--- src/rtl/csi2_calib_pkg.sv ---
// csi2_calib_pkg: shared widths and FSM state encoding for the CSI2 delay calibrator.
package csi2_calib_pkg;
   localparam int TAP_W   = 5;
   localparam int TAP_CNT = 32;
   localparam int LEN_W   = 6;
   typedef enum logic [3:0] {
      ST_IDLE, ST_APPLY, ST_SETTLE, ST_SYNC, ST_DWELL, ST_EVAL,
      ST_FINAL, ST_APPLY_FINAL, ST_LOCKED, ST_FAIL
   } calib_state_t;
endpackage

--- src/rtl/csi2_eye_tracker.sv ---
// csi2_eye_tracker: tracks the current and widest contiguous run of good taps.
// Ports: clk_i/rst_n_i clock and async active-low reset; clr_i clears all window regs;
//   upd_i scores tap_i as good_i; best_start_o/best_len_o give the widest run seen so far.
module csi2_eye_tracker
   import csi2_calib_pkg::*;
(
   input  logic             clk_i,
   input  logic             rst_n_i,
   input  logic             clr_i,
   input  logic             upd_i,
   input  logic [TAP_W-1:0] tap_i,
   input  logic             good_i,
   output logic [TAP_W-1:0] best_start_o,
   output logic [LEN_W-1:0] best_len_o
);
   logic [TAP_W-1:0] cur_start_q, cur_start_d, best_start_q, best_start_d;
   logic [LEN_W-1:0] cur_len_q, cur_len_d, best_len_q, best_len_d;
   logic             take_best;
   // strict compare keeps the first of equally wide windows
   always_comb begin
      cur_start_d  = clr_i ? '0 : (upd_i && good_i && cur_len_q == '0) ? tap_i : cur_start_q;
      cur_len_d    = clr_i ? '0 : !upd_i ? cur_len_q : good_i ? cur_len_q + LEN_W'(1) : '0;
      take_best    = upd_i && good_i && cur_len_d > best_len_q;
      best_start_d = clr_i ? '0 : take_best ? cur_start_d : best_start_q;
      best_len_d   = clr_i ? '0 : take_best ? cur_len_d : best_len_q;
   end
   always_ff @(posedge clk_i or negedge rst_n_i)
      if (!rst_n_i) begin
         cur_start_q  <= '0;
         cur_len_q    <= '0;
         best_start_q <= '0;
         best_len_q   <= '0;
      end else begin
         cur_start_q  <= cur_start_d;
         cur_len_q    <= cur_len_d;
         best_start_q <= best_start_d;
         best_len_q   <= best_len_d;
      end
   assign best_start_o = best_start_q;
   assign best_len_o   = best_len_q;
endmodule

--- src/rtl/csi2_delay_calib.sv ---
// csi2_delay_calib: sweeps the shared DPHY lane tap, scores each tap by CSI2 errors, loads the eye centre.
// Ports: clk_i/rst_n_i clock and async active-low reset; start_i starts/restarts calibration;
//   frame_start_i, header_err_i, crc_err_i link pulses; delay_act_o tap load strobe;
//   lane_delay_o tap per lane; busy_o/locked_o/fail_o status; eye_start_o/eye_width_o best window.
// Option: define CSI2_CALIB_AUTO_RECAL_EN to re-sweep from LOCKED when 4+ errors hit one 64-frame window.
module csi2_delay_calib
   import csi2_calib_pkg::*;
#(
   parameter int unsigned DATA_LANES     = 2,
   parameter int unsigned DWELL_FRAMES   = 4,
   parameter int unsigned SETTLE_CYCLES  = 64,
   parameter int unsigned TIMEOUT_CYCLES = 2**20,
   parameter int unsigned MIN_EYE        = 3,
   parameter int unsigned DEFAULT_TAP    = 16
) (
   input  logic                        clk_i,
   input  logic                        rst_n_i,
   input  logic                        start_i,
   input  logic                        frame_start_i,
   input  logic                        header_err_i,
   input  logic                        crc_err_i,
   output logic                        delay_act_o,
   output logic [DATA_LANES*TAP_W-1:0] lane_delay_o,
   output logic                        busy_o,
   output logic                        locked_o,
   output logic                        fail_o,
   output logic [TAP_W-1:0]            eye_start_o,
   output logic [LEN_W-1:0]            eye_width_o
);
   localparam int TO_W = $clog2(TIMEOUT_CYCLES + 1);
   localparam logic [TO_W-1:0]  TO_LAST  = TO_W'(TIMEOUT_CYCLES - 1);
   localparam logic [15:0]      SET_LAST = 16'(SETTLE_CYCLES - 1);
   localparam logic [7:0]       DW_LAST  = 8'(DWELL_FRAMES - 1);
   localparam logic [TAP_W-1:0] DEF_TAP  = TAP_W'(DEFAULT_TAP);
   calib_state_t     state_q;
   logic [TAP_W-1:0] tap_q, lane_tap_q, eye_start_q, best_start, fin_tap;
   logic [LEN_W-1:0] eye_width_q, best_len;
   logic [15:0]      cnt_q;
   logic [TO_W-1:0]  to_q;
   logic [7:0]       frm_q;
   logic             bad_q, delay_act_q, locked_q, fail_q;
   logic             err, restart, recal, eye_ok;
   assign err     = header_err_i | crc_err_i;
   assign restart = (start_i && state_q inside {ST_IDLE, ST_LOCKED, ST_FAIL}) || recal;
   assign eye_ok  = best_len >= LEN_W'(MIN_EYE);
   assign fin_tap = TAP_W'(LEN_W'(best_start) + ((best_len - LEN_W'(1)) >> 1));
   csi2_eye_tracker u_eye (
      .clk_i        (clk_i),
      .rst_n_i      (rst_n_i),
      .clr_i        (restart),
      .upd_i        (state_q == ST_EVAL),
      .tap_i        (tap_q),
      .good_i       (!bad_q),
      .best_start_o (best_start),
      .best_len_o   (best_len)
   );
`ifdef CSI2_CALIB_AUTO_RECAL_EN
   logic [5:0] rc_frm_q;
   logic [2:0] rc_err_q;
   // error budget restarts with every 64th frame while locked
   always_ff @(posedge clk_i or negedge rst_n_i)
      if (!rst_n_i) begin
         rc_frm_q <= '0;
         rc_err_q <= '0;
      end else if (state_q != ST_LOCKED || (frame_start_i && rc_frm_q == 6'd63)) begin
         rc_frm_q <= '0;
         rc_err_q <= '0;
      end else begin
         rc_frm_q <= rc_frm_q + {5'd0, frame_start_i};
         rc_err_q <= rc_err_q + {2'd0, err};
      end
   assign recal = state_q == ST_LOCKED && err && rc_err_q == 3'd3;
`else
   assign recal = 1'b0;
`endif
   always_ff @(posedge clk_i or negedge rst_n_i)
      if (!rst_n_i) begin
         state_q     <= ST_IDLE;
         tap_q       <= '0;
         lane_tap_q  <= DEF_TAP;
         cnt_q       <= '0;
         to_q        <= '0;
         frm_q       <= '0;
         bad_q       <= 1'b0;
         delay_act_q <= 1'b0;
         locked_q    <= 1'b0;
         fail_q      <= 1'b0;
         eye_start_q <= '0;
         eye_width_q <= '0;
      end else begin
         delay_act_q <= 1'b0;
         if (restart) begin
            state_q  <= ST_APPLY;
            tap_q    <= '0;
            locked_q <= 1'b0;
            fail_q   <= 1'b0;
         end else
            case (state_q)
               ST_APPLY: begin
                  lane_tap_q  <= tap_q;
                  delay_act_q <= 1'b1;
                  cnt_q       <= '0;
                  state_q     <= ST_SETTLE;
               end
               ST_SETTLE: begin
                  cnt_q <= cnt_q + 16'd1;
                  to_q  <= '0;
                  if (cnt_q == SET_LAST) state_q <= ST_SYNC;
               end
               ST_SYNC: begin
                  to_q <= to_q + TO_W'(1);
                  frm_q <= '0;
                  bad_q <= !frame_start_i;
                  state_q <= frame_start_i ? ST_DWELL : (to_q == TO_LAST) ? ST_EVAL : ST_SYNC;
               end
               ST_DWELL: begin
                  to_q  <= to_q + TO_W'(1);
                  frm_q <= frm_q + {7'd0, frame_start_i};
                  // an error coinciding with the closing frame still belongs to this tap
                  if (err) bad_q <= 1'b1;
                  if (frame_start_i && frm_q == DW_LAST) state_q <= ST_EVAL;
                  else if (to_q == TO_LAST) begin
                     bad_q   <= 1'b1;
                     state_q <= ST_EVAL;
                  end
               end
               ST_EVAL: begin
                  tap_q   <= tap_q == TAP_W'(TAP_CNT - 1) ? tap_q : tap_q + TAP_W'(1);
                  state_q <= tap_q == TAP_W'(TAP_CNT - 1) ? ST_FINAL : ST_APPLY;
               end
               ST_FINAL: begin
                  eye_start_q <= best_start;
                  eye_width_q <= best_len;
                  tap_q       <= eye_ok ? fin_tap : DEF_TAP;
                  state_q     <= ST_APPLY_FINAL;
               end
               ST_APPLY_FINAL: begin
                  lane_tap_q  <= tap_q;
                  delay_act_q <= 1'b1;
                  locked_q    <= eye_ok;
                  fail_q      <= !eye_ok;
                  state_q     <= eye_ok ? ST_LOCKED : ST_FAIL;
               end
               default: ;
            endcase
      end
   assign delay_act_o  = delay_act_q;
   assign lane_delay_o = {DATA_LANES{lane_tap_q}};
   assign busy_o       = !(state_q inside {ST_IDLE, ST_LOCKED, ST_FAIL});
   assign locked_o     = locked_q;
   assign fail_o       = fail_q;
   assign eye_start_o  = eye_start_q;
   assign eye_width_o  = eye_width_q;
endmodule
--- config.mk ---
export PLATFORM = ihp-sg13g2
export DESIGN_NAME = csi2_delay_calib
export DESIGN_NICKNAME = d
export VERILOG_FILES = /design/src/rtl/csi2_calib_pkg.sv /design/src/rtl/csi2_eye_tracker.sv /design/src/rtl/csi2_delay_calib.sv
export SDC_FILE = /design/constraint.sdc
export NUM_CORES = 1
export LEC_CHECK = 0
export BUFFER_PORTS_ARGS = -buffer_cell sg13g2_buf_2
export CAP_MARGIN = 20
export CORE_MARGIN = 18
export CORE_UTILIZATION = 36
export DETAILED_ROUTE_END_ITERATION = 10
export PLACE_DENSITY = 0.59
export SYNTH_ARGS = -nofsm -noshare
export SYNTH_HDL_FRONTEND = slang
export SYNTH_SLANG_ARGS = --single-unit
--- constraint.sdc ---
create_clock -name clk_i -period 2 [get_ports clk_i]
set_input_delay 0.5 -clock clk_i [delete_from_list [all_inputs] [get_ports clk_i]]
set_output_delay 0.5 -clock clk_i [all_outputs]
set_load 0.05 [all_outputs]
==> results of run 1 <==
power breakdown:
part,internal [mW],total (mW),switching (mW)
sequential,2.54,2.54,0
combinational,0.00866,0.0385,0.0297
clock,1.20,1.76,0.563
cell families (layout without fill, tap and decap cells):
family / Yosys count / count (layout) / share of synthesized area, %
AO/OA/AOI/OAI: 109 / 109 / 11.4
flip-flops: 96 / 96 / 49.6
XOR/XNOR: 34 / 34 / 5.20
multiplexers: 29 / 29 / 5.55
AND/OR/NAND/NOR: 236 / 236 / 22.4
buffers and inverters: 69 / 107 / 5.87
through the flow:
step | cells | area [µm²] | utilization [%]
6_report | 611 | 10300 | 40.3
5_1_grt | 611 | 10300 | 40.3
4_1_cts | 611 | 10300 | 40.3
3_5_place_dp | 594 | 9600 | 37.4
3_3_place_gp | 594 | 9600 | 37.4
2_1_floorplan | 573 | 9480 | -
cell usage after synthesis, types with 9 or more instances:
master / number
dfrbpq_1: 96
nor2_1: 62
o21ai_1: 59
nand2_1: 48
buf_1: 36
mux2_1: 29
and2_1: 26
a21oi_1: 24
nand3_1: 22
inv_1: 20
xnor2_1: 19
nand4_1: 15
xor2_1: 15
nand2b_1: 10
a22oi_1: 9
nor3_1: 9
registers in the layout, indices dropped and copies added, names as in the netlist, 4 cells and up:
signal	cells
frm_q	8
eye_width_o	6
u_eye.best_len_o	6
cnt_q	16
lane_tap_q	5
u_eye.cur_start_q	5
state_q	4
u_eye.cur_len_q	6
to_q	21
eye_start_o	5
u_eye.best_start_o	5
tap_q	5
per-layer routing:
layer | wire length (µm) | global-route usage (%) | vias up
Metal1 | - | - | 2106
Metal2 | 8270 | 13.2 | 1854
Metal3 | 6800 | 8.91 | 41
Metal4 | 168 | 0 | 0
Metal5 | 0 | 0 | -
worst min-delay path: cells and delay by family, from the launching register on:
kind            cells  cell delay, ps
flops               1             170
compound gates      1              40
simple gates        1              30
area by class of cell:
class                      instances  area share, %
multi-input combinational        408           40.8
timing repair buffer              70           5.47
inverter                          20           1.05
clock buffer                      17           7.24
sequential                        96           45.4
final timing paths:
kind                               start                     to  cells after the start
max in group asynchronous        rst_n_i               to_q[12]                      3
hold reg to reg            lane_tap_q[4]          lane_tap_q[4]                      2
min in group asynchronous        rst_n_i   u_eye.cur_start_q[1]                      2
setup reg to reg              state_q[3]  u_eye.best_start_o[2]                      9
hold / removal             lane_tap_q[4]          lane_tap_q[4]                      2
setup / recovery              state_q[3]  u_eye.best_start_o[2]                      9
==> key figures, run 1 <==
Run status
  • Result of the run: finished, violations left
  • Violations in the final reports: fanout limit

Die
  • I/O pin count: 31
  • Y dimension of the die: 198 µm
  • Effective utilization at floorplan: 36.9%
  • Count of inserted tapcells: 0
  • Placement Rows: 42
  • Total core area: 25700 µm²
  • Die Span X: 198 µm
  • Die area: 39300 µm²

GRT
  • First-pass GRT wire length: 24900 µm
  • Global routing usage summed across all routing layers: 5.42%
  • Via count of the first global-routing pass: 4101
  • Global-route congestion overflow total: 0
  • Initial antenna violation count: 0
  • Pin count of the biggest net entering global routing: 17

CTS
  • Htree depth: 4
  • Maximum clock insertion buffer count: 2
  • Number of instances resized during post-cts repair: 0
  • Root buffer cell: buf_8
  • CTS tree: built
  • Clock net sink count: 96
  • Number of buffers inserted by hold repair at cts: 0
  • Clk pin slew, worst setup/hold paths: 30 ps
  • Clock network latency to the later pin of the worst-skew pair: 300 ps
  • Number of CTS-inserted buffers: 17
  • Number of setup buffers added after CTS: 0

Setup path
  • Type of origin of the critical path: flop
  • Worst-case register-to-register setup slack: 240 ps
  • Arr. time, crit path: 1940 ps
  • Worst path max stage delay: 240 ps
  • Crit Path Max Fanout: 8
  • Worst path slowest cell: dfrbpq_1
  • Crit Path Category: flop to flop
  • Cells along the critical path: nand2b_2 > nor3_2 > nand4_1 > a21oi_2 > o21ai_1 > nor4_2 > a21o_2 > buf_2 > mux2_1
  • Kind of cell adding the most delay to the critical path: simple AND/OR/NAND/NOR gates
  • Total buffers and inverters traversed by the critical path: 1
  • Worst path required time: 2180 ps
  • Type of destination of the critical path: flop

Routing
  • Post-DRT Antenna Nets: 0
  • Post-detailed-routing wire length: 15200 µm
  • Drt wl/cell: 24.9 µm
  • Number of vias per cell: 6.55
  • Number of remaining DRC errors: 0
  • Iteration-0 DRC Markers: 173
  • Pre-antenna DRT Iters: 4
  • Routed vias: 4001

Yosys
  • Synth Cell Area: 9480 µm²
  • Main area contributors after synthesis: dfrbpq_1 (50%), o21ai_1 (5.6%), mux2_1 (5.5%)
  • Post-Syn Nets: 579
  • Yosys Warn Count: 1
  • Area fraction of the dominant cell type after synthesis: 49.6%
  • Primary FF master, synth: dfrbpq_1
  • Post-Syn Instances: 573
  • Number of storage elements in the synthesis netlist: 96
  • Netlist cell types: 37
  • Synthesized area per cell: 16.5 µm²
  • Post-synth top area cell: dfrbpq_1
  • Post-synthesis sequential area ratio: 49.6%

Finish
  • Final antenna diode count: 0
  • Most frequent standard cell in the layout excluding fill and tap cells: dfrbpq_1
  • Number of filler cells placed in the layout: 1582
  • Area occupied by multi-input gates: 4220 µm²
  • Leading cell types in the layout, fill and taps excluded: dfrbpq_1 (96), nor2_1 (62), o21ai_1 (59)
  • Signed area change from the synthesized netlist to the final layout: 9.15%
  • Final nets: 619
  • Share of layout cells above drive strength 1: 11.1%
  • Register area: 4700 µm²

STA
  • Final WS setup: 235 ps
  • Peak clock frequency supported by timing: 567 MHz
  • Clock tree skew after final layout: 9.52 ps
  • Final max-slew violation count: 0
  • Minimum hold slack: 282 ps
  • Final setup violation count: 0
  • Number of max-fanout violations in the final report: 1
  • Final period util: 88.2%
  • Headroom to the max-slew limit: 80.0%
  • Actual transition at the worst max-transition pin: 502 ps
  • Setup repair after global routing missed its margin: no
  • Period minus WS final: 1760 ps
  • Hold Violations, Final: 0
  • Setup TNS Final: 0 ps

Placed design
  • Routability Congestion: 0.442
  • Detailed placer's ending HPWL: 11500 µm
  • Dpl ws: 214 ps
  • Port Buffers: 30

Pwr
  • PwrDens: 419 nW/µm²
  • Total chip power: 4.34 mW
  • VDD IR max: 9.30 mV
  • Cell leakage power: 1010 nW

Run
  • Maximum Capacitance Violations: 0

Worst hold path
  • Min-Delay Path Class: flop to flop
No activity file was read; power rests on OpenSTA's default activity.
==> run 2, diff against run 1 <==
Settings changed: PLACE_DENSITY 0.59 to default.
Clock period 2 ns to 1.45 ns, I/O delays scaled along.
==> run 2 against run 1 <==
- non-clock buffer count grew 103
- critical endpoint is now u_eye.best_len_o[0]
- the run ends with fanout limit, setup timing unresolved
- register-to-register slack got worse by 260 ps
- clock power is 36% higher
- largest power group unchanged
- final cell count increased by 17%
- die area is the same
- sequential share of layout area shrank 3.6 points
==> key figures, run 2 (synthesis results as in run 1) <==
CTS
  • Htree depth: 4 (unchanged)
  • Number of CTS-inserted buffers: 17 (unchanged)
  • Clk pin slew, worst setup/hold paths: 30 ps (about the same)
  • Number of buffers inserted by hold repair at cts: 0 (unchanged)
  • Clock net sink count: 96 (unchanged)
  • Clock network latency to the later pin of the worst-skew pair: 300 ps (about the same)
  • Maximum clock insertion buffer count: 2 (unchanged)
  • CTS tree: built (unchanged)
  • Root buffer cell: buf_8 (unchanged)

Pwr
  • VDD IR max: 9.20 mV (was 9.30 mV)
  • Cell leakage power: 970 nW (was 1010 nW)
  • PwrDens: 529 nW/µm² (was 419 nW/µm²)

Finish
  • Final core utilization: 43.9% (was 40.3%)
  • Share of layout cells above drive strength 1: 16.2% (was 11.1%)
  • Leading cell types in the layout, fill and taps excluded: buf_1 (116), dfrbpq_1 (87), nor2_1 (59), o21ai_1 (59), buf_2 (52) (was dfrbpq_1 (96), nor2_1 (62), o21ai_1 (59))
  • Register ranked first by flip-flop count: to_q (unchanged)
  • Largest regs: to_q: 21 flops, cnt_q: 16 flops, frm_q: 8 flops (unchanged)
  • Register area: 4720 µm² (was 4700 µm²)
  • Final antenna diode count: 0 (unchanged)
  • Signed area change from the synthesized netlist to the final layout: 19.0% (was 9.15%)
  • Most frequent standard cell in the layout excluding fill and tap cells: buf_1 (was dfrbpq_1)
  • Area occupied by multi-input gates: 4280 µm² (was 4220 µm²)
  • Final nets: 722 (was 619)
  • Largest register FFs: 21 (unchanged)
  • Post-Layout Cell Count: 714 (was 611)
  • Number of filler cells placed in the layout: 1523 (was 1582)

STA
  • Period minus WS final: 1470 ps (was 1760 ps)
  • Hold Violations, Final: 0 (unchanged)
  • Final period util: 102% (was 88.2%)
  • Peak clock frequency supported by timing: 679 MHz (was 567 MHz)
  • Number of max-fanout violations in the final report: 1 (unchanged)
  • Setup repair after global routing missed its margin: yes (was no)
  • Final max-slew violation count: 0 (unchanged)
  • Final WS setup: -22.1 ps (was 235 ps)
  • Headroom to the max-slew limit: 84.8% (was 80.0%)
  • Clock tree skew after final layout: 6.06 ps (was 9.52 ps)
  • Actual transition at the worst max-transition pin: 381 ps (was 502 ps)
  • Minimum hold slack: 288 ps (was 282 ps)
  • Final setup violation count: 10 (was 0)

Die
  • Y dimension of the die: 198 µm (unchanged)
  • Die area: 39300 µm² (unchanged)
  • Total core area: 25700 µm² (unchanged)
  • Placement Rows: 42 (unchanged)
  • Effective utilization at floorplan: 36.9% (unchanged)
  • I/O pin count: 31 (unchanged)
  • Count of inserted tapcells: 0 (unchanged)
  • Die Span X: 198 µm (unchanged)

Setup path
  • Cells along the critical path: nand2b_1 > nor3_2 > nand4_1 > a21oi_2 > o21ai_1 > nor4_2 > a21o_2 > buf_8 > mux2_1 (was nand2b_2 > nor3_2 > nand4_1 > a21oi_2 > o21ai_1 > nor4_2 > a21o_2 > buf_2 > mux2_1)
  • Arr. time, crit path: 1650 ps (was 1940 ps)
  • Crit Path Category: flop to flop (unchanged)
  • Crit Path Max Fanout: 8 (unchanged)
  • Type of origin of the critical path: flop (unchanged)
  • Worst path slowest cell: dfrbpq_2 (was dfrbpq_1)
  • Worst path max stage delay: 200 ps (was 240 ps)
  • Type of destination of the critical path: flop (unchanged)
  • Worst path required time: 1620 ps (was 2180 ps)

GRT
  • Initial antenna violation count: 0 (unchanged)
  • Global routing usage summed across all routing layers: 5.67% (was 5.42%)
  • Via count of the first global-routing pass: 4372 (was 4101)
  • Pin count of the biggest net entering global routing: 17 (unchanged)
  • First-pass GRT wire length: 26500 µm (was 24900 µm)
  • Global-route congestion overflow total: 0 (unchanged)

Routing
  • Post-DRT Antenna Nets: 0 (unchanged)
  • Number of remaining DRC errors: 0 (unchanged)
  • Iteration-0 DRC Markers: 254 (was 173)
  • Routed vias: 4423 (was 4001)
  • Pre-antenna DRT Iters: 4 (unchanged)
  • Number of vias per cell: 6.19 (was 6.55)
  • Drt wl/cell: 23.2 µm (was 24.9 µm)
  • Post-detailed-routing wire length: 16600 µm (was 15200 µm)

Placed design
  • Placed insts: 661 (was 594)
  • Port Buffers: 30 (unchanged)
  • Routability Congestion: 0.474 (was 0.442)
  • Detailed placer's ending HPWL: 12300 µm (was 11500 µm)

Run status
  • Result of the run: finished, violations left (unchanged)
  • Violations in the final reports: fanout limit, setup timing (was fanout limit)

Run
  • Maximum Capacitance Violations: 0 (unchanged)

Worst hold path
  • Min-Delay Path Class: flop to flop (unchanged)
[run 2: cell types whose count changed in the layout (fill, tap and decap cells not counted), moves of 3 or more]
cell      change
buf_1        +78
buf_2        +20
dfrbpq_1      -9
dfrbpq_2      +9
buf_8         +4
nand2_1       -3
nand2_2       +3
nor2_1        -3
nor2_2        +3
[run 2: final timing paths]
check                           slack [ps]     startpoint             endpoint  cells after the start
max in group asynchronous              570        rst_n_i              to_q[9]                      4
min in group asynchronous              340        rst_n_i             cnt_q[3]                      1
worst max register to register         -20     state_q[1]  u_eye.best_len_o[0]                      9
worst min-delay path                   290  lane_tap_q[4]        lane_tap_q[4]                      2
worst min register to register         290  lane_tap_q[4]        lane_tap_q[4]                      2
worst max-delay path                   -20     state_q[1]  u_eye.best_len_o[0]                      9
[run 2: worst max-delay path: cells and delay by family (launching register included)]
kind	cells	cell delay [ps]
compound gates	3	320
buf+inv	1	90
flops	1	200
mux	1	150
simple gates	4	590
[run 2: timing repair]
item | CTS | global route
endpoints found under the hold margin | 0 | 0
pin swaps | 14 | 24
endpoints found under the setup margin | 18 | 44
setup buffers | 17 | 22
resized for setup | 7 | 28
[run 2: area by class of cell]
class | count | share of cell area (%)
repair buffers | 173 | 12.6
multi-input cells | 408 | 38.0
flip-flops and latches | 96 | 41.8
clock buffers | 17 | 6.64
inverters | 20 | 0.965
[run 2: routing by layer]
metal   track usage, %  wire length [µm]  vias to the layer above
Metal1               -                 -                     2313
Metal2            14.2              8890                     1991
Metal3            8.96              7170                      119
Metal4          0.0679               502                        0
Metal5               0                 0                        -
[run 2: per-stage QoR]
stage	worst slack (ps)	total power [mW]	cell area, µm²	TNS [ps]
global route	-104	6.10	11300	-1410
floorplan	1.13	3.54	9480	0
detailed placement	-74.4	3.59	10100	-832
global placement	-44.8	3.59	10100	-423
CTS	-16.0	6.01	11000	-82.8
finish	-22.1	5.96	11300	-176
[run 2: power by group]
group	switching, mW	internal (mW)
Sequential	0	3.50
Combinational	0.0411	0.0173
Clock	0.753	1.65
Total	0.794	5.17
==> run 3, diff against run 2 <==
Settings changed: CTS_BUF_LIST from default to sg13g2_buf_8.
==> run 3 against run 2 <==
- the flow still finishes with violations (fanout limit, setup timing)
- via count about the same
- sequential share of layout area grew 1.2 points
- global-route usage is essentially flat
- die area unchanged
- setup slack worse by 6.5 ps
- count of clock-buffer cells in the layout stayed put
- first-iteration DRC count fell by 7.9%
- worst hold slack better by 1.3 ps
- cell area decreased by 2.8%
- largest cell class unchanged
==> key figures, run 3 (synthesis results as in run 1) <==
Routing
  • Metal4 routed WL: 384 µm (was 502 µm)
  • Drt wl/cell: 23.0 µm (was 23.2 µm)
  • Routed vias: 4420 (was 4423)
  • Iteration-0 DRC Markers: 234 (was 254)
  • Pre-antenna DRT Iters: 4 (unchanged)
  • Number of vias per cell: 6.19 (about the same)
  • Amount of wire on Metal3 after detailed routing: 7080 µm (was 7170 µm)
  • Post-DRT Antenna Nets: 0 (unchanged)
  • Post-detailed-routing wire length: 16400 µm (was 16600 µm)
  • Routed length on Metal2: 8970 µm (was 8890 µm)
  • Number of remaining DRC errors: 0 (unchanged)

STA
  • Actual transition at the worst max-transition pin: 377 ps (was 381 ps)
  • Peak clock frequency supported by timing: 676 MHz (was 679 MHz)
  • Clock tree skew after final layout: 4.60 ps (was 6.06 ps)
  • Setup repair after global routing missed its margin: yes (unchanged)
  • Headroom to the max-slew limit: 85.0% (was 84.8%)
  • Final period util: 102% (about the same)
  • Final WS setup: -28.6 ps (was -22.1 ps)
  • Hold Violations, Final: 0 (unchanged)
  • Period minus WS final: 1480 ps (was 1470 ps)
  • Number of max-fanout violations in the final report: 1 (unchanged)
  • Final max-slew violation count: 0 (unchanged)
  • Final setup violation count: 10 (unchanged)

CTS
  • CTS tree: built (unchanged)
  • Root buffer cell: buf_8 (unchanged)
  • Clock net sink count: 96 (unchanged)
  • Clock network latency to the later pin of the worst-skew pair: 230 ps (was 300 ps)
  • Htree depth: 4 (unchanged)
  • Maximum clock insertion buffer count: 2 (unchanged)
  • Clk pin slew, worst setup/hold paths: 30 ps (about the same)
  • Number of buffers inserted by hold repair at cts: 0 (unchanged)
  • Number of CTS-inserted buffers: 17 (unchanged)

Setup path
  • Crit Path Max Fanout: 8 (unchanged)
  • Type of destination of the critical path: flop (unchanged)
  • Crit Path Category: flop to flop (unchanged)
  • Arr. time, crit path: 1590 ps (was 1650 ps)
  • Type of origin of the critical path: flop (unchanged)
  • Worst path required time: 1560 ps (was 1620 ps)

GRT
  • Global-route track usage on Metal2: 14.2% (about the same)
  • First-pass GRT wire length: 26500 µm (about the same)
  • Metal4 Track Usage GR: 0.0679% (unchanged)
  • Global-route layer with the greatest usage: Metal2 (unchanged)
  • Via count of the first global-routing pass: 4345 (was 4372)
  • Initial antenna violation count: 0 (unchanged)
  • Global-route congestion overflow total: 0 (unchanged)
  • Pin count of the biggest net entering global routing: 17 (unchanged)
  • Global-route track usage on Metal3: 8.92% (was 8.96%)
  • Global routing usage summed across all routing layers: 5.65% (was 5.67%)

Finish
  • Final nets: 722 (unchanged)
  • Largest regs: to_q: 21 flops, cnt_q: 16 flops, frm_q: 8 flops (unchanged)
  • Register ranked first by flip-flop count: to_q (unchanged)
  • Signed area change from the synthesized netlist to the final layout: 15.6% (was 19.0%)
  • Share of layout cells above drive strength 1: 16.8% (was 16.2%)
  • Final design instance area without fill: 11000 µm² (was 11300 µm²)
  • Largest register FFs: 21 (unchanged)
  • Final antenna diode count: 0 (unchanged)
  • Leading cell types in the layout, fill and taps excluded: buf_1 (118), dfrbpq_1 (86), nor2_1 (59), o21ai_1 (59), buf_2 (49) (was buf_1 (116), dfrbpq_1 (87), nor2_1 (59), o21ai_1 (59), buf_2 (52))
  • Register area: 4720 µm² (about the same)
  • Final core utilization: 42.7% (was 43.9%)
  • Most frequent standard cell in the layout excluding fill and tap cells: buf_1 (unchanged)
  • Area occupied by multi-input gates: 4310 µm² (was 4280 µm²)
  • Number of filler cells placed in the layout: 1550 (was 1523)
  • Post-Layout Cell Count: 714 (unchanged)

Die
  • Count of inserted tapcells: 0 (unchanged)
  • Die Span X: 198 µm (unchanged)
  • Total core area: 25700 µm² (unchanged)
  • Y dimension of the die: 198 µm (unchanged)
  • Placement Rows: 42 (unchanged)
  • I/O pin count: 31 (unchanged)
  • Die area: 39300 µm² (unchanged)
  • Effective utilization at floorplan: 36.9% (unchanged)

Pwr
  • VDD IR max: 6.09 mV (was 9.20 mV)
  • Cell leakage power: 979 nW (was 970 nW)
  • Total chip power: 5.04 mW (was 5.96 mW)
  • PwrDens: 460 nW/µm² (was 529 nW/µm²)

Placed design
  • Detailed placer's ending HPWL: 12300 µm (unchanged)
  • Dpl ws: -74.4 ps (unchanged)
  • Instance area after placement: 10100 µm² (unchanged)
  • Placed insts: 661 (unchanged)
  • Routability Congestion: 0.474 (unchanged)
  • Port Buffers: 30 (unchanged)

Run
  • Maximum Capacitance Violations: 0 (unchanged)

Run status
  • Violations in the final reports: fanout limit, setup timing (unchanged)
  • Result of the run: finished, violations left (unchanged)

Worst hold path
  • Min-Delay Path Class: flop to flop (unchanged)
==> run 3: final timing paths <==
path | slack, ps | end | startpoint | cells after the start
setup / recovery | -30 | u_eye.best_len_o[0] | state_q[1] | 10
min in group asynchronous | 400 | cnt_q[3] | rst_n_i | 1
max in group asynchronous | 520 | to_q[6] | rst_n_i | 4
setup reg to reg | -30 | u_eye.best_len_o[0] | state_q[1] | 10
hold / removal | 290 | lane_tap_q[4] | lane_tap_q[4] | 2
hold reg to reg | 290 | lane_tap_q[4] | lane_tap_q[4] | 2
==> run 3: layout make-up <==
| class | count | area share (%) |
|---|---|---|
| Inverter | 20 | 0.993 |
| Multi-Input combinational cell | 408 | 39.3 |
| Timing Repair Buffer | 173 | 13.0 |
| Clock buffer | 17 | 3.66 |
| Sequential cell | 96 | 43.1 |
==> run 3: per-stage QoR <==
stage	TNS, ps	hold WS (ps)
2_1_floorplan	0	263
5_1_grt	-1350	311
4_1_cts	-4.38	293
6_report	-252	289
3_5_place_dp	-832	282
3_3_place_gp	-423	277
==> run 3: routing by layer <==
metal   part of all wire, %  vias up
Metal3                   43      113
Metal5                0.073        -
Metal2                   55     1998
Metal1                    -     2307
Metal4                  2.3        2
==> run 3: what timing repair did <==
action,CTS,global route
endpoints found under the setup margin,18,44
pin swaps,14,21
resized for setup,8,31
setup buffers,16,23
==> run 3: worst max-delay path, stage by stage (launching register included) <==
cell and delay (ps):
dfrbpq_2 200, buf_8 80, nor2b_2 90, nand3_1 150
mux2_2 180, o21ai_1 90, a221oi_1 100, nor4_2 110
a21o_2 120, buf_8 90, mux2_1 150
==> run 3: power breakdown <==
part | internal, mW | switching (mW) | total, mW
clock | 0.853 | 0.630 | 1.48
sequential | 3.50 | 0 | 3.50
combinational | 0.0173 | 0.0405 | 0.0579
total | 4.37 | 0.670 | 5.04
